===== config.mk =====
export PLATFORM = ihp-sg13g2
export DESIGN_NAME = demux_1to3_buffered_flat
export DESIGN_NICKNAME = d
export VERILOG_FILES = /design/src/rtl/kgp_risc_pkg.sv /design/src/rtl/demux_1to3_buffered_if.sv /design/src/rtl/demux_1to3_buffered_sync_fifo.sv /design/src/rtl/demux_1to3_buffered.sv /design/src/flat_wrapper.sv
export SDC_FILE = /design/constraint.sdc
export NUM_CORES = 1
export LEC_CHECK = 0
export CORE_MARGIN = 25
export CORE_UTILIZATION = 56
export DETAILED_ROUTE_END_ITERATION = 10
export DONT_BUFFER_PORTS = 1
export GPL_ROUTABILITY_DRIVEN = 0
export HOLD_SLACK_MARGIN = 0.1
export PLACE_DENSITY = 0.75
export SETUP_SLACK_MARGIN = 0.1
export SLEW_MARGIN = 10
export SYNTH_ARGS = -nofsm -noshare
export SYNTH_HDL_FRONTEND = slang
export SYNTH_SLANG_ARGS = --single-unit

===== constraint.sdc =====
create_clock -name clk -period 1.6 [get_ports clk]
set_input_delay 0.32 -clock clk [delete_from_list [all_inputs] [get_ports clk]]
set_output_delay 0.32 -clock clk [all_outputs]
set_load 0.01 [all_outputs]

===== src/rtl/kgp_risc_pkg.sv =====
// Shared kgp_risc definitions: select encodings used by the routing blocks.
package kgp_risc_pkg;

    // Destination select for demux_1to3_buffered; 2'b11 aliases channel A.
    typedef enum logic [1:0] {
        SEL_A     = 2'b00,
        SEL_B     = 2'b01,
        SEL_C     = 2'b10,
        SEL_A_ALT = 2'b11
    } demux_sel_e;

endpackage


===== src/rtl/demux_1to3_buffered_if.sv =====
// Input word/select handshake plus three buffered output channels.
interface demux_1to3_buffered_if #(
    parameter int unsigned DATA_W = 32
);
    logic [DATA_W-1:0] in_data;
    logic [1:0]        in_sel;
    logic              in_valid;
    logic              in_ready;

    logic [DATA_W-1:0] out_a_data;
    logic              out_a_valid;
    logic              out_a_ready;
    logic [DATA_W-1:0] out_b_data;
    logic              out_b_valid;
    logic              out_b_ready;
    logic [DATA_W-1:0] out_c_data;
    logic              out_c_valid;
    logic              out_c_ready;

    modport master (
        output in_data, in_sel, in_valid,
        input  in_ready,
        input  out_a_data, out_a_valid, out_b_data, out_b_valid, out_c_data, out_c_valid,
        output out_a_ready, out_b_ready, out_c_ready
    );

    modport slave (
        input  in_data, in_sel, in_valid,
        output in_ready,
        output out_a_data, out_a_valid, out_b_data, out_b_valid, out_c_data, out_c_valid,
        input  out_a_ready, out_b_ready, out_c_ready
    );
endinterface


===== src/rtl/demux_1to3_buffered_sync_fifo.sv =====
// Single-clock FIFO; head reads zero when empty, push ignored when full, pop ignored when empty.
module sync_fifo #(
    parameter int unsigned DATA_W = 32,
    parameter int unsigned DEPTH  = 2
) (
    input  logic              clk,
    input  logic              rst,
    input  logic              i_push,
    input  logic              i_pop,
    input  logic [DATA_W-1:0] i_wdata,
    output logic              o_full,
    output logic              o_empty,
    output logic [DATA_W-1:0] o_head
);
    localparam int unsigned AW = $clog2(DEPTH);
    localparam int unsigned CW = AW + 1;

    logic [DATA_W-1:0] r_mem [DEPTH];
    logic [AW-1:0]     r_wptr;
    logic [AW-1:0]     r_rptr;
    logic [CW-1:0]     r_count;
    logic              w_do_push;
    logic              w_do_pop;

    assign o_full    = (r_count == CW'(DEPTH));
    assign o_empty   = (r_count == '0);
    assign w_do_push = i_push && !o_full;
    assign w_do_pop  = i_pop && !o_empty;
    assign o_head    = o_empty ? '0 : r_mem[r_rptr];

    // Power-of-two depth lets the pointers wrap by plain overflow.
    always_ff @(posedge clk or posedge rst) begin
        if (rst) begin
            r_wptr  <= '0;
            r_rptr  <= '0;
            r_count <= '0;
        end else begin
            if (w_do_push) r_wptr <= r_wptr + AW'(1);
            if (w_do_pop)  r_rptr <= r_rptr + AW'(1);
            if (w_do_push && !w_do_pop)      r_count <= r_count + CW'(1);
            else if (!w_do_push && w_do_pop) r_count <= r_count - CW'(1);
        end
    end

    always_ff @(posedge clk) begin
        if (w_do_push) r_mem[r_wptr] <= i_wdata;
    end
endmodule


===== src/rtl/demux_1to3_buffered.sv =====
// Routes each accepted input word into one of three buffered FIFO channels by in_sel.
module demux_1to3_buffered
    import kgp_risc_pkg::*;
#(
    parameter int unsigned DATA_W = 32,
    parameter int unsigned DEPTH  = 2
) (
    input logic                  clk,
    input logic                  rst,
    demux_1to3_buffered_if.slave bus
);
    demux_sel_e w_sel;
    logic       w_ready;
    logic       w_push_a, w_push_b, w_push_c;
    logic       w_full_a, w_full_b, w_full_c;
    logic       w_empty_a, w_empty_b, w_empty_c;

    assign w_sel = demux_sel_e'(bus.in_sel);

    // Ready depends only on the addressed queue's full flag, never on in_valid or a same-cycle pop.
    always_comb begin
        w_ready  = 1'b0;
        w_push_a = 1'b0;
        w_push_b = 1'b0;
        w_push_c = 1'b0;
        case (w_sel)
            SEL_A, SEL_A_ALT: begin
                w_ready  = !w_full_a;
                w_push_a = bus.in_valid && !w_full_a;
            end
            SEL_B: begin
                w_ready  = !w_full_b;
                w_push_b = bus.in_valid && !w_full_b;
            end
            SEL_C: begin
                w_ready  = !w_full_c;
                w_push_c = bus.in_valid && !w_full_c;
            end
            default: ;
        endcase
    end

    assign bus.in_ready    = w_ready;
    assign bus.out_a_valid = !w_empty_a;
    assign bus.out_b_valid = !w_empty_b;
    assign bus.out_c_valid = !w_empty_c;

    sync_fifo #(.DATA_W(DATA_W), .DEPTH(DEPTH)) u_fifo_a (
        .clk(clk), .rst(rst), .i_push(w_push_a), .i_pop(bus.out_a_ready), .i_wdata(bus.in_data),
        .o_full(w_full_a), .o_empty(w_empty_a), .o_head(bus.out_a_data)
    );

    sync_fifo #(.DATA_W(DATA_W), .DEPTH(DEPTH)) u_fifo_b (
        .clk(clk), .rst(rst), .i_push(w_push_b), .i_pop(bus.out_b_ready), .i_wdata(bus.in_data),
        .o_full(w_full_b), .o_empty(w_empty_b), .o_head(bus.out_b_data)
    );

    sync_fifo #(.DATA_W(DATA_W), .DEPTH(DEPTH)) u_fifo_c (
        .clk(clk), .rst(rst), .i_push(w_push_c), .i_pop(bus.out_c_ready), .i_wdata(bus.in_data),
        .o_full(w_full_c), .o_empty(w_empty_c), .o_head(bus.out_c_data)
    );
endmodule


===== src/flat_wrapper.sv =====
// flat-port wrapper written by rule: the top's interface ports become plain ports
module demux_1to3_buffered_flat import kgp_risc_pkg::*;
#(
    parameter int unsigned DATA_W = 32,
    parameter int unsigned DEPTH  = 2
)
  (clk, rst, bus_in_data, bus_in_sel, bus_in_valid, bus_in_ready, bus_out_a_data, bus_out_a_valid, bus_out_b_data, bus_out_b_valid, bus_out_c_data, bus_out_c_valid, bus_out_a_ready, bus_out_b_ready, bus_out_c_ready);
  demux_1to3_buffered_if #(.DATA_W(DATA_W)) bus_i ();
  input logic clk;
  input logic rst;
  input wire logic [$bits(bus_i.in_data)-1:0] bus_in_data;
  input wire logic [$bits(bus_i.in_sel)-1:0] bus_in_sel;
  input wire logic [$bits(bus_i.in_valid)-1:0] bus_in_valid;
  output wire logic [$bits(bus_i.in_ready)-1:0] bus_in_ready;
  output wire logic [$bits(bus_i.out_a_data)-1:0] bus_out_a_data;
  output wire logic [$bits(bus_i.out_a_valid)-1:0] bus_out_a_valid;
  output wire logic [$bits(bus_i.out_b_data)-1:0] bus_out_b_data;
  output wire logic [$bits(bus_i.out_b_valid)-1:0] bus_out_b_valid;
  output wire logic [$bits(bus_i.out_c_data)-1:0] bus_out_c_data;
  output wire logic [$bits(bus_i.out_c_valid)-1:0] bus_out_c_valid;
  input wire logic [$bits(bus_i.out_a_ready)-1:0] bus_out_a_ready;
  input wire logic [$bits(bus_i.out_b_ready)-1:0] bus_out_b_ready;
  input wire logic [$bits(bus_i.out_c_ready)-1:0] bus_out_c_ready;
  assign bus_i.in_data = bus_in_data;
  assign bus_i.in_sel = bus_in_sel;
  assign bus_i.in_valid = bus_in_valid;
  assign bus_in_ready = bus_i.in_ready;
  assign bus_out_a_data = bus_i.out_a_data;
  assign bus_out_a_valid = bus_i.out_a_valid;
  assign bus_out_b_data = bus_i.out_b_data;
  assign bus_out_b_valid = bus_i.out_b_valid;
  assign bus_out_c_data = bus_i.out_c_data;
  assign bus_out_c_valid = bus_i.out_c_valid;
  assign bus_i.out_a_ready = bus_out_a_ready;
  assign bus_i.out_b_ready = bus_out_b_ready;
  assign bus_i.out_c_ready = bus_out_c_ready;
  demux_1to3_buffered #(.DATA_W(DATA_W), .DEPTH(DEPTH)) u_core (.clk(clk), .rst(rst), .bus(bus_i));
endmodule

==> results of run 1 <==
[cells in the mapped netlist (2+ instances only)]
library cell  count
nand2b_1         99
xor2_1            5
a21oi_1         100
dfrbpq_1        204
buf_4             4
buf_16            2
xnor2_1           4
nor2b_1           8
nor4_1            3
nor3_1            5
mux2_2            2
inv_1            12
or2_1             2
buf_8            15
nand3b_1          2
buf_1            69
nand3_1           5
buf_2             3
nand4_1           3
nand2_1          99
nor2_1            9
nor3_2            4
mux2_1          190
[layout by cell type (no fill, tap or decap), types with 3 or more instances in the layout]
master and count:
inv_1 12, tiehi 192, a21oi_2 5, a21oi_1 95, nor3_2 4, xor2_1 5
buf_2 34, mux2_1 190, dfrbpq_1 202, nor4_1 3, nand4_1 3, nor2_1 7
buf_8 14, xnor2_1 4, nor3_1 5, nand3_1 5, buf_16 28, nand2b_1 99
nor2b_1 7, buf_1 55, nand2_1 99
[power groups by stage]
stage | sequential (W) | combinational, W | clock, W
floorplan | 0.0109 | 0.00350 | 0
global placement | 0.0112 | 0.00426 | 0
detailed placement | 0.0112 | 0.00436 | 0
CTS | 0.0112 | 0.00441 | 0.00425
global route | 0.0114 | 0.00486 | 0.00442
finish | 0.0112 | 0.00437 | 0.00421
[kinds of logic (layout without fill, tap and decap cells)]
kind of cell,Yosys count,count (layout),share of synthesized area
other,1,192,0.0004100
AND/OR/NAND/NOR,242,242,0.1169
multiplexers,192,192,0.1970
buffers and inverters,105,146,0.06191
AO/OA/AOI/OAI,101,101,0.05186
flip-flops,204,204,0.5646
XOR/XNOR,9,9,0.007380
[final cells by class]
| class | count | area, um2 |
|---|---|---|
| multi-input combinational | 544 | 6643 |
| sequential | 204 | 9997 |
| fill | 1436 | 10350 |
| clock buffer | 33 | 1388 |
| clock inverter | 1 | 10.89 |
| tie | 192 | 1393 |
| inverter | 12 | 65.32 |
| timing repair buffer | 100 | 948.9 |
[registers in the layout, indices dropped and copies added, names as in the netlist, 2 cells and up]
| signal | flops |
|---|---|
| u_core.u_fifo_a.r_count | 2 |
| u_core.u_fifo_a.r_mem | 64 |
| u_core.u_fifo_b.r_count | 2 |
| u_core.u_fifo_b.r_mem | 64 |
| u_core.u_fifo_c.r_count | 2 |
| u_core.u_fifo_c.r_mem | 64 |
[through the flow]
| stage | hold WS, ps | utilization | worst slack (ps) | power, W |
|---|---|---|---|---|
| global placement | 301.4 | 0.6152 | 201.0 | 0.01545 |
| global route | 110.2 | 0.6639 | 70.02 | 0.02066 |
| finish | 146.1 | 0.6639 | 181.7 | 0.01977 |
| detailed placement | 303.6 | 0.6152 | 186.7 | 0.01561 |
| floorplan | 279.1 | - | 309.4 | 0.01437 |
| CTS | 125.8 | 0.6611 | 99.43 | 0.01985 |
[per-layer routing]
metal	vias up	part of all wire	global-route usage
Metal5	-	0	0
Metal4	0	0.0025	0
Metal3	23	0.46	0.1346
Metal1	3282	-	-
Metal2	2651	0.53	0.1917
[path summary, 6_finish.rpt]
kind,from,end,cells past startpoint
max,u_core.u_fifo_a.r_count[1],bus_out_a_data[19],4
min,bus_in_data[22],u_core.u_fifo_b.r_mem[1][22],1
max reg2reg,u_core.u_fifo_a.r_count[0],u_core.u_fifo_a.r_mem[1][27],4
min reg2reg,u_core.u_fifo_a.r_wptr,u_core.u_fifo_a.r_wptr,1
max in group asynchronous,rst,u_core.u_fifo_c.r_wptr,2
min in group asynchronous,rst,u_core.u_fifo_a.r_count[1],1
[worst max-delay path: cells and delay by family (launching register included)]
family                 cells  cell delay, ps
AO/OA/AOI/OAI              1             200
buffers and inverters      2             240
flip-flops                 1             250
AND/OR/NAND/NOR            1             110
[what timing repair did]
action | 4_1_cts | 5_1_grt
gates resized for setup | 5 | 17
pin swaps | 0 | 1
setup endpoints to repair | 56 | 51
setup buffers | 0 | 5
==> results.cfg, run 1 <==
[die]
die_y_um = 227.8
ios = 140
nWellTaps = 0
start_util = 0.5748
dieArea_um2 = 51890
die-width_um = 227.8
coreArea_um2 = 30800
rows = 46

[yosys]
synth_ff_type = dfrbpq_1
synth_cell_types = 28
netlist_instances = 854
synth-seq-cells = 204
synth_top_area_share = 0.5646
synth_warnings = 1
synth_area_per_cell_um2 = 20.73
yosysTopAreaCell = dfrbpq_1
synth.area.top_cells = dfrbpq_1, mux2_1, a21oi_1
synth_seq_area_share = 0.5646
synth_area_um2 = 17700

[setup_path]
crit_arrival_ps = 1100
path_cells = nor2_2, buf_8, buf_2, a21oi_1
critPathRequiredTime_ps = 1280
path_class = reg -> out
r2r_slack_ps = 360
cp_slowest_cell = dfrbpq_1
worstPathMaxFanout = 8
worstSetupEndpointType = output port
max_stage_delay_ps = 250
setup.worst_path.start_class = flip-flop

[place]
place_area_um2 = 18950
dp_cells = 1047
io_buffers = 0
dp_hpwl_um = 24630

[timing]
fin_skew_ps = 6.651
worst_pin_slew_ps = 327.0
rsz0062_at_grt = yes
fin_crit_ps = 1418
fmax_ghz = 0.7051
slew_violations = 0
setup_viol = 0
fin_crit_sh = 0.8864
drv_fanout = 0
fin_setup_tns_ps = 0
finalHoldViolations = 0
relSlewSlack = 0.8696

[clocking]
root_buffer = buf_8
cts_num_sinks = 204
clk_pin_slew_ps = 30
clock_latency_ps = 300
htree_levels = 2
cts_buffer_depth = 3
cts_tree = built
ctsHoldBuffers = 0
cts_buffers = 31

[power_and_ir_drop]
p_int_w = 0.01544
switching_share = 0.2188
leakagePower_nw = 780.3
power_density_nw_per_um2 = 966.9
comb_power_share = 0.221
peakVddDrop_mv = 14.92
clockPowerShare = 0.213
seqPwrFrac = 0.566
p_sw_w = 0.004326

[drt]
wl_metal4_um = 80
avgViaCountPerCell = 5.484
ant_nets = 0
dr.pass1.iters = 4
drt_drc_violations_left = 0
first_iter_violations = 269
routed_wl_um = 31640
routedWlPerCell_um = 29.13
vias = 5956
wl_metal2_um = 16920
wl_metal3_um = 14640

[finish]
areaGrowthSynthToFinish_pct = 15.51
stdcell_count = 1086
stdcell_area_um2 = 20450
final_nets = 1125
n_antenna_cell = 0
drive_gt1_frac = 0.08840

[run_status]
status = complete, no violations

[global_routing]
grt_max_degree = 9
grt_pass1_wl_um = 47120
grt_overflow = 0
antenna_found_initial = 0
grt_pass1_vias = 6429
grt_util_all_layers = 0.08016

[hold_path]
min_path_type = in -> reg

[run]
max_cap_viol_count = 0
Power figures use the tool's default switching activity.
==> run 2: changes to the inputs <==
- CORE_UTILIZATION: 56 -> 30
- PLACE_DENSITY: 0.75 -> not set
==> results.cfg, run 2 (synthesis gave the netlist of run 1 again) <==
[run_status]
status = complete, no violations

[finish]
layout_common_cells = dfrbpq_1, tiehi, mux2_1, nand2b_1, nand2_1
reg_top3 = u_core.u_fifo_a.r_mem (64), u_core.u_fifo_b.r_mem (64), u_core.u_fifo_c.r_mem (64)
drive_gt1_frac = 0.1255
nFillCells = 3606
areaGrowthSynthToFinish_pct = 17.21
final_common_cell = dfrbpq_1
n_antenna_cell = 0
final_nets = 1131
fin_util = 0.3594
stdcell_count = 1092

[clocking]
clock_latency_ps = 300
htree_levels = 2
cts_tree = built
cts_buffer_depth = 3
cts_num_sinks = 204
root_buffer = buf_8
clk_pin_slew_ps = 30
cts_buffers = 31

[timing]
fin_crit_ps = 1405
fin_crit_sh = 0.8783
worst_pin_slew_ps = 262.1
fin_setup_tns_ps = 0
fmax_ghz = 0.7116
slew_violations = 0
drv_fanout = 0
relSlewSlack = 0.8955
setup_viol = 0
finalHoldViolations = 0
rsz0062_at_grt = yes
fin_skew_ps = 7.383

[global_routing]
grt_overflow = 0
grt_max_degree = 9
grt_pass1_vias = 6578
grt_util_all_layers = 0.05355
antenna_found_initial = 0
grt_pass1_wl_um = 51390

[drt]
wl_metal4_um = 218
wl_metal3_um = 17140
vias = 6044
ant_nets = 0
wl_metal2_um = 18070
dr.pass1.iters = 4
first_iter_violations = 220
routed_wl_um = 35430
routedWlPerCell_um = 32.44
avgViaCountPerCell = 5.535
drt_drc_violations_left = 0

[setup_path]
worstSetupEndpointType = output port
r2r_end = u_core.u_fifo_a.r_mem[1][15]
r2r_slack_ps = 410
worstPathMaxFanout = 6
crit_arrival_ps = 1090
r2r-start = u_core.u_fifo_a.r_count[0]
path_class = reg -> out
ff2ff_path_depth = 4
critPathRequiredTime_ps = 1280
setup.worst_path.start_class = flip-flop

[place]
dp_hpwl_um = 28120
io_buffers = 0
dp_cells = 1058

[die]
nWellTaps = 0
ios = 140
die_y_um = 292.9
coreArea_um2 = 57730
rows = 63
start_util = 0.3066
dieArea_um2 = 85790
die-width_um = 292.9

[hold_path]
min_path_type = in -> reg
whs_endpoint = u_core.u_fifo_a.r_mem[1][10]
min-delay-start = bus_in_data[10]
min_path_cells = 1

[power_and_ir_drop]
leakagePower_nw = 2438
peakVddDrop_mv = 14.37
finalPower_w = 0.02017
power_density_nw_per_um2 = 972.3

[run]
max_cap_viol_count = 0
[run 2: cell types whose count changed in the layout (fill, tap and decap cells not counted)]
cell,previous run,this run
dfrbpq_2,2,3
nor2b_2,1,2
a21oi_2,5,26
buf_1,55,43
nor2b_1,7,6
a21oi_1,95,74
buf_8,14,16
buf_4,2,16
buf_2,34,36
dfrbpq_1,202,201
[run 2: cell type report]
cell class	instances	area [um2]	share of cell area
Clock inverter	1	10.89	0.0005247
Clock buffer	33	1388	0.06690
Tie cell	192	1393	0.06716
Sequential cell	204	9999	0.4819
Timing Repair Buffer	106	1130	0.05448
Inverter	12	65.32	0.003148
Multi-Input combinational cell	544	6760	0.3258
[run 2: metrics by stage]
stage                     hold slack, ps  area [um2]  worst slack [ps]
after global routing               105.9       20750             81.55
after detailed placement           309.6       19100             266.7
after floorplan                    279.1       19090             309.4
final                              143.6       20750             194.7
after CTS                          116.2       20620             80.11
after global placement             304.4       19100             270.3
[run 2: per-layer routing]
layer | track usage | part of all wire | vias to the layer above
Metal2 | 0.1203 | 0.51 | 2717
Metal5 | 0 | 0 | -
Metal1 | - | - | 3291
Metal4 | 0 | 0.0062 | 0
Metal3 | 0.09589 | 0.48 | 36
[run 2: worst max-delay path by stage]
stage                                              end  slack [ps]                        from  cells after the start
after global placement    u_core.u_fifo_c.r_mem[1][21]         270               bus_in_sel[0]                      5
after floorplan           u_core.u_fifo_a.r_mem[0][10]         310               bus_in_sel[0]                      5
after global routing                bus_out_a_data[15]          80      u_core.u_fifo_a.r_rptr                      4
after detailed placement  u_core.u_fifo_a.r_mem[0][30]         270               bus_in_sel[0]                      5
final                                bus_out_b_data[2]         190  u_core.u_fifo_b.r_count[0]                      4
after CTS                           bus_out_a_data[15]          80  u_core.u_fifo_a.r_count[1]                      4
[run 2: timing repair]
| item | in CTS | in global routing |
|---|---|---|
| cloned | 0 | 0 |
| endpoints found under the setup margin | 55 | 68 |
| hold buffers | 0 | 0 |
| pin swaps | 0 | 0 |
| gates resized for setup | 26 | 33 |
| setup buffers | 0 | 0 |
[run 2: where the power goes]
group | internal, W | total [W] | switching, W
clock | 0.00276 | 0.00426 | 0.00150
combinational | 0.00257 | 0.00472 | 0.00215
sequential | 0.0103 | 0.0112 | 0.000896
total | 0.0156 | 0.0202 | 0.00455
[run 2: worst max-delay path, stage by stage (launching register included)]
cell and delay [ps]:
dfrbpq_1 230, nor2_1 70, buf_2 130, buf_1 170, a21oi_1 190
==> run 3: changes to the inputs <==
==> constraint.sdc (replaced) <==
create_clock -name clk -period 1.6 [get_ports clk]
set_input_delay 0.08 -clock clk [delete_from_list [all_inputs] [get_ports clk]]
set_output_delay 0.08 -clock clk [all_outputs]
set_load 0.01 [all_outputs]
==> results.cfg, run 3 (synthesis gave the netlist of run 1 again) <==
[timing]
fin_crit_sh = 0.8859
setup_viol = 0
finalHoldViolations = 0
fmax_ghz = 0.7055
rsz0062_at_grt = no
relSlewSlack = 0.8577
fin_crit_ps = 1417
setup_slack_ps = 182.5
worst_pin_slew_ps = 356.7
drv_fanout = 0
fin_setup_tns_ps = 0
fin_skew_ps = 12.80
slew_violations = 0

[setup_path]
ff2ff_path_depth = 5
path_delay_family = buffers and inverters
max_stage_delay_ps = 420
crit_arrival_ps = 1600
worstSetupEndpointType = flip-flop
cp.buffers_inverters = 3
setup.worst_path.start_class = input port
path_cells = dlygate4sd3_1, nand3b_1, nor3_2, buf_2, buf_2, mux2_1
worst-path-stages = 6
path_class = in -> reg
crit_top_cell = buf_2
critPathRequiredTime_ps = 1780
cp_slowest_cell = dlygate4sd3_1
worstPathMaxFanout = 8

[drt]
avgViaCountPerCell = 5.559
first_iter_violations = 280
ant_nets = 0
wl_metal3_um = 16970
wl_metal2_um = 18860
top_layer_used = Metal4
dr.pass1.iters = 4
drt_drc_violations_left = 0
routedWlPerCell_um = 32.20
vias = 6232
wl_metal4_um = 266
routed_wl_um = 36090

[clocking]
clk_pin_slew_ps = 30
cts_buffers = 31
root_buffer = buf_8
htree_levels = 2
cts_buffer_depth = 3
cts_tree = built
cts_num_sinks = 204
clock_latency_ps = 310

[global_routing]
grt_overflow = 0
grt_util_all_layers = 0.05445
grt_max_degree = 9
grt_pass1_wl_um = 52520
antenna_found_initial = 0
grt_pass1_vias = 6652

[place]
place_area_um2 = 18780
dp_hpwl_um = 27710
place_ws_ps = 215.6
dp_cells = 1041
io_buffers = 0

[finish]
stdcell_count = 1121
stdcell_area_um2 = 20920
final_common_cell = dfrbpq_1
areaGrowthSynthToFinish_pct = 18.17
final_nets = 1160
reg_top3 = u_core.u_fifo_a.r_mem (64), u_core.u_fifo_b.r_mem (64), u_core.u_fifo_c.r_mem (64)
n_antenna_cell = 0
layout_common_cells = dfrbpq_1, tiehi, mux2_1, a21oi_1
drive_gt1_frac = 0.06958
nFillCells = 3566

[power_and_ir_drop]
peakVddDrop_mv = 19.31
leakagePower_nw = 2431
power_density_nw_per_um2 = 952.5

[die]
die-width_um = 292.9
coreArea_um2 = 57730
die_y_um = 292.9
start_util = 0.3066
ios = 140
dieArea_um2 = 85790
rows = 63
nWellTaps = 0

[run_status]
status = complete, no violations

[hold_path]
min_path_type = in -> reg
min_path_cells = 2

[run]
max_cap_viol_count = 0
run 3: power breakdown:
group	switching (W)	internal [W]	total [W]
clock network	0.00155	0.00276	0.00431
registers	0.000896	0.0103	0.0112
logic	0.00210	0.00233	0.00443
total	0.00454	0.0154	0.0199
run 3: cell type report:
class,count,area (um2),area share
repair buffers,135,1450,0.06930
flip-flops and latches,204,9997,0.4779
tie cells,192,1393,0.06661
clock inverters,1,10.89,0.0005204
clock buffers,33,1388,0.06635
inverters,12,65.32,0.003123
multi-input cells,544,6613,0.3162
run 3: per-stage QoR:
| step | hold WS, ps | power, W | utilization |
|---|---|---|---|
| floorplan | 210.4 | 0.01437 | - |
| finish | 140.2 | 0.01992 | 0.3624 |
| detailed placement | 213.7 | 0.01566 | 0.3254 |
| global placement | 212.5 | 0.01552 | 0.3254 |
| CTS | 111.5 | 0.02014 | 0.3616 |
| global route | 144.3 | 0.02093 | 0.3624 |
run 3: path summary, 6_finish.rpt:
kind | from | to | slack, ps
hold / removal | bus_in_valid | u_core.u_fifo_a.r_mem[1][25] | 140
hold reg to reg | u_core.u_fifo_a.r_wptr | u_core.u_fifo_a.r_wptr | 300
min in group asynchronous | rst | u_core.u_fifo_a.r_rptr | 440
max in group asynchronous | rst | u_core.u_fifo_c.r_count[0] | 880
setup reg to reg | u_core.u_fifo_b.r_count[1] | u_core.u_fifo_b.r_mem[1][20] | 320
setup / recovery | bus_in_sel[0] | u_core.u_fifo_c.r_mem[1][17] | 180
run 3: layer usage:
metal | track usage | up-vias
Metal5 | 0 | -
Metal4 | 0 | 0
Metal3 | 0.09339 | 36
Metal2 | 0.1276 | 2842
Metal1 | - | 3354
run 3: what timing repair did:
item,in CTS,in global routing
hold buffers,42,0
setup buffers,0,4
resized for setup,2,4
endpoints found under the setup margin,23,20
hold endpoints to repair,209,0
pin swaps,0,1
run 3: worst reg2reg max path: stages, from the launching register on:
cell and delay [ps]:
dfrbpq_1 220, nor2b_1 300, nor3_2 120, buf_2 160, buf_2 190, mux2_1 160
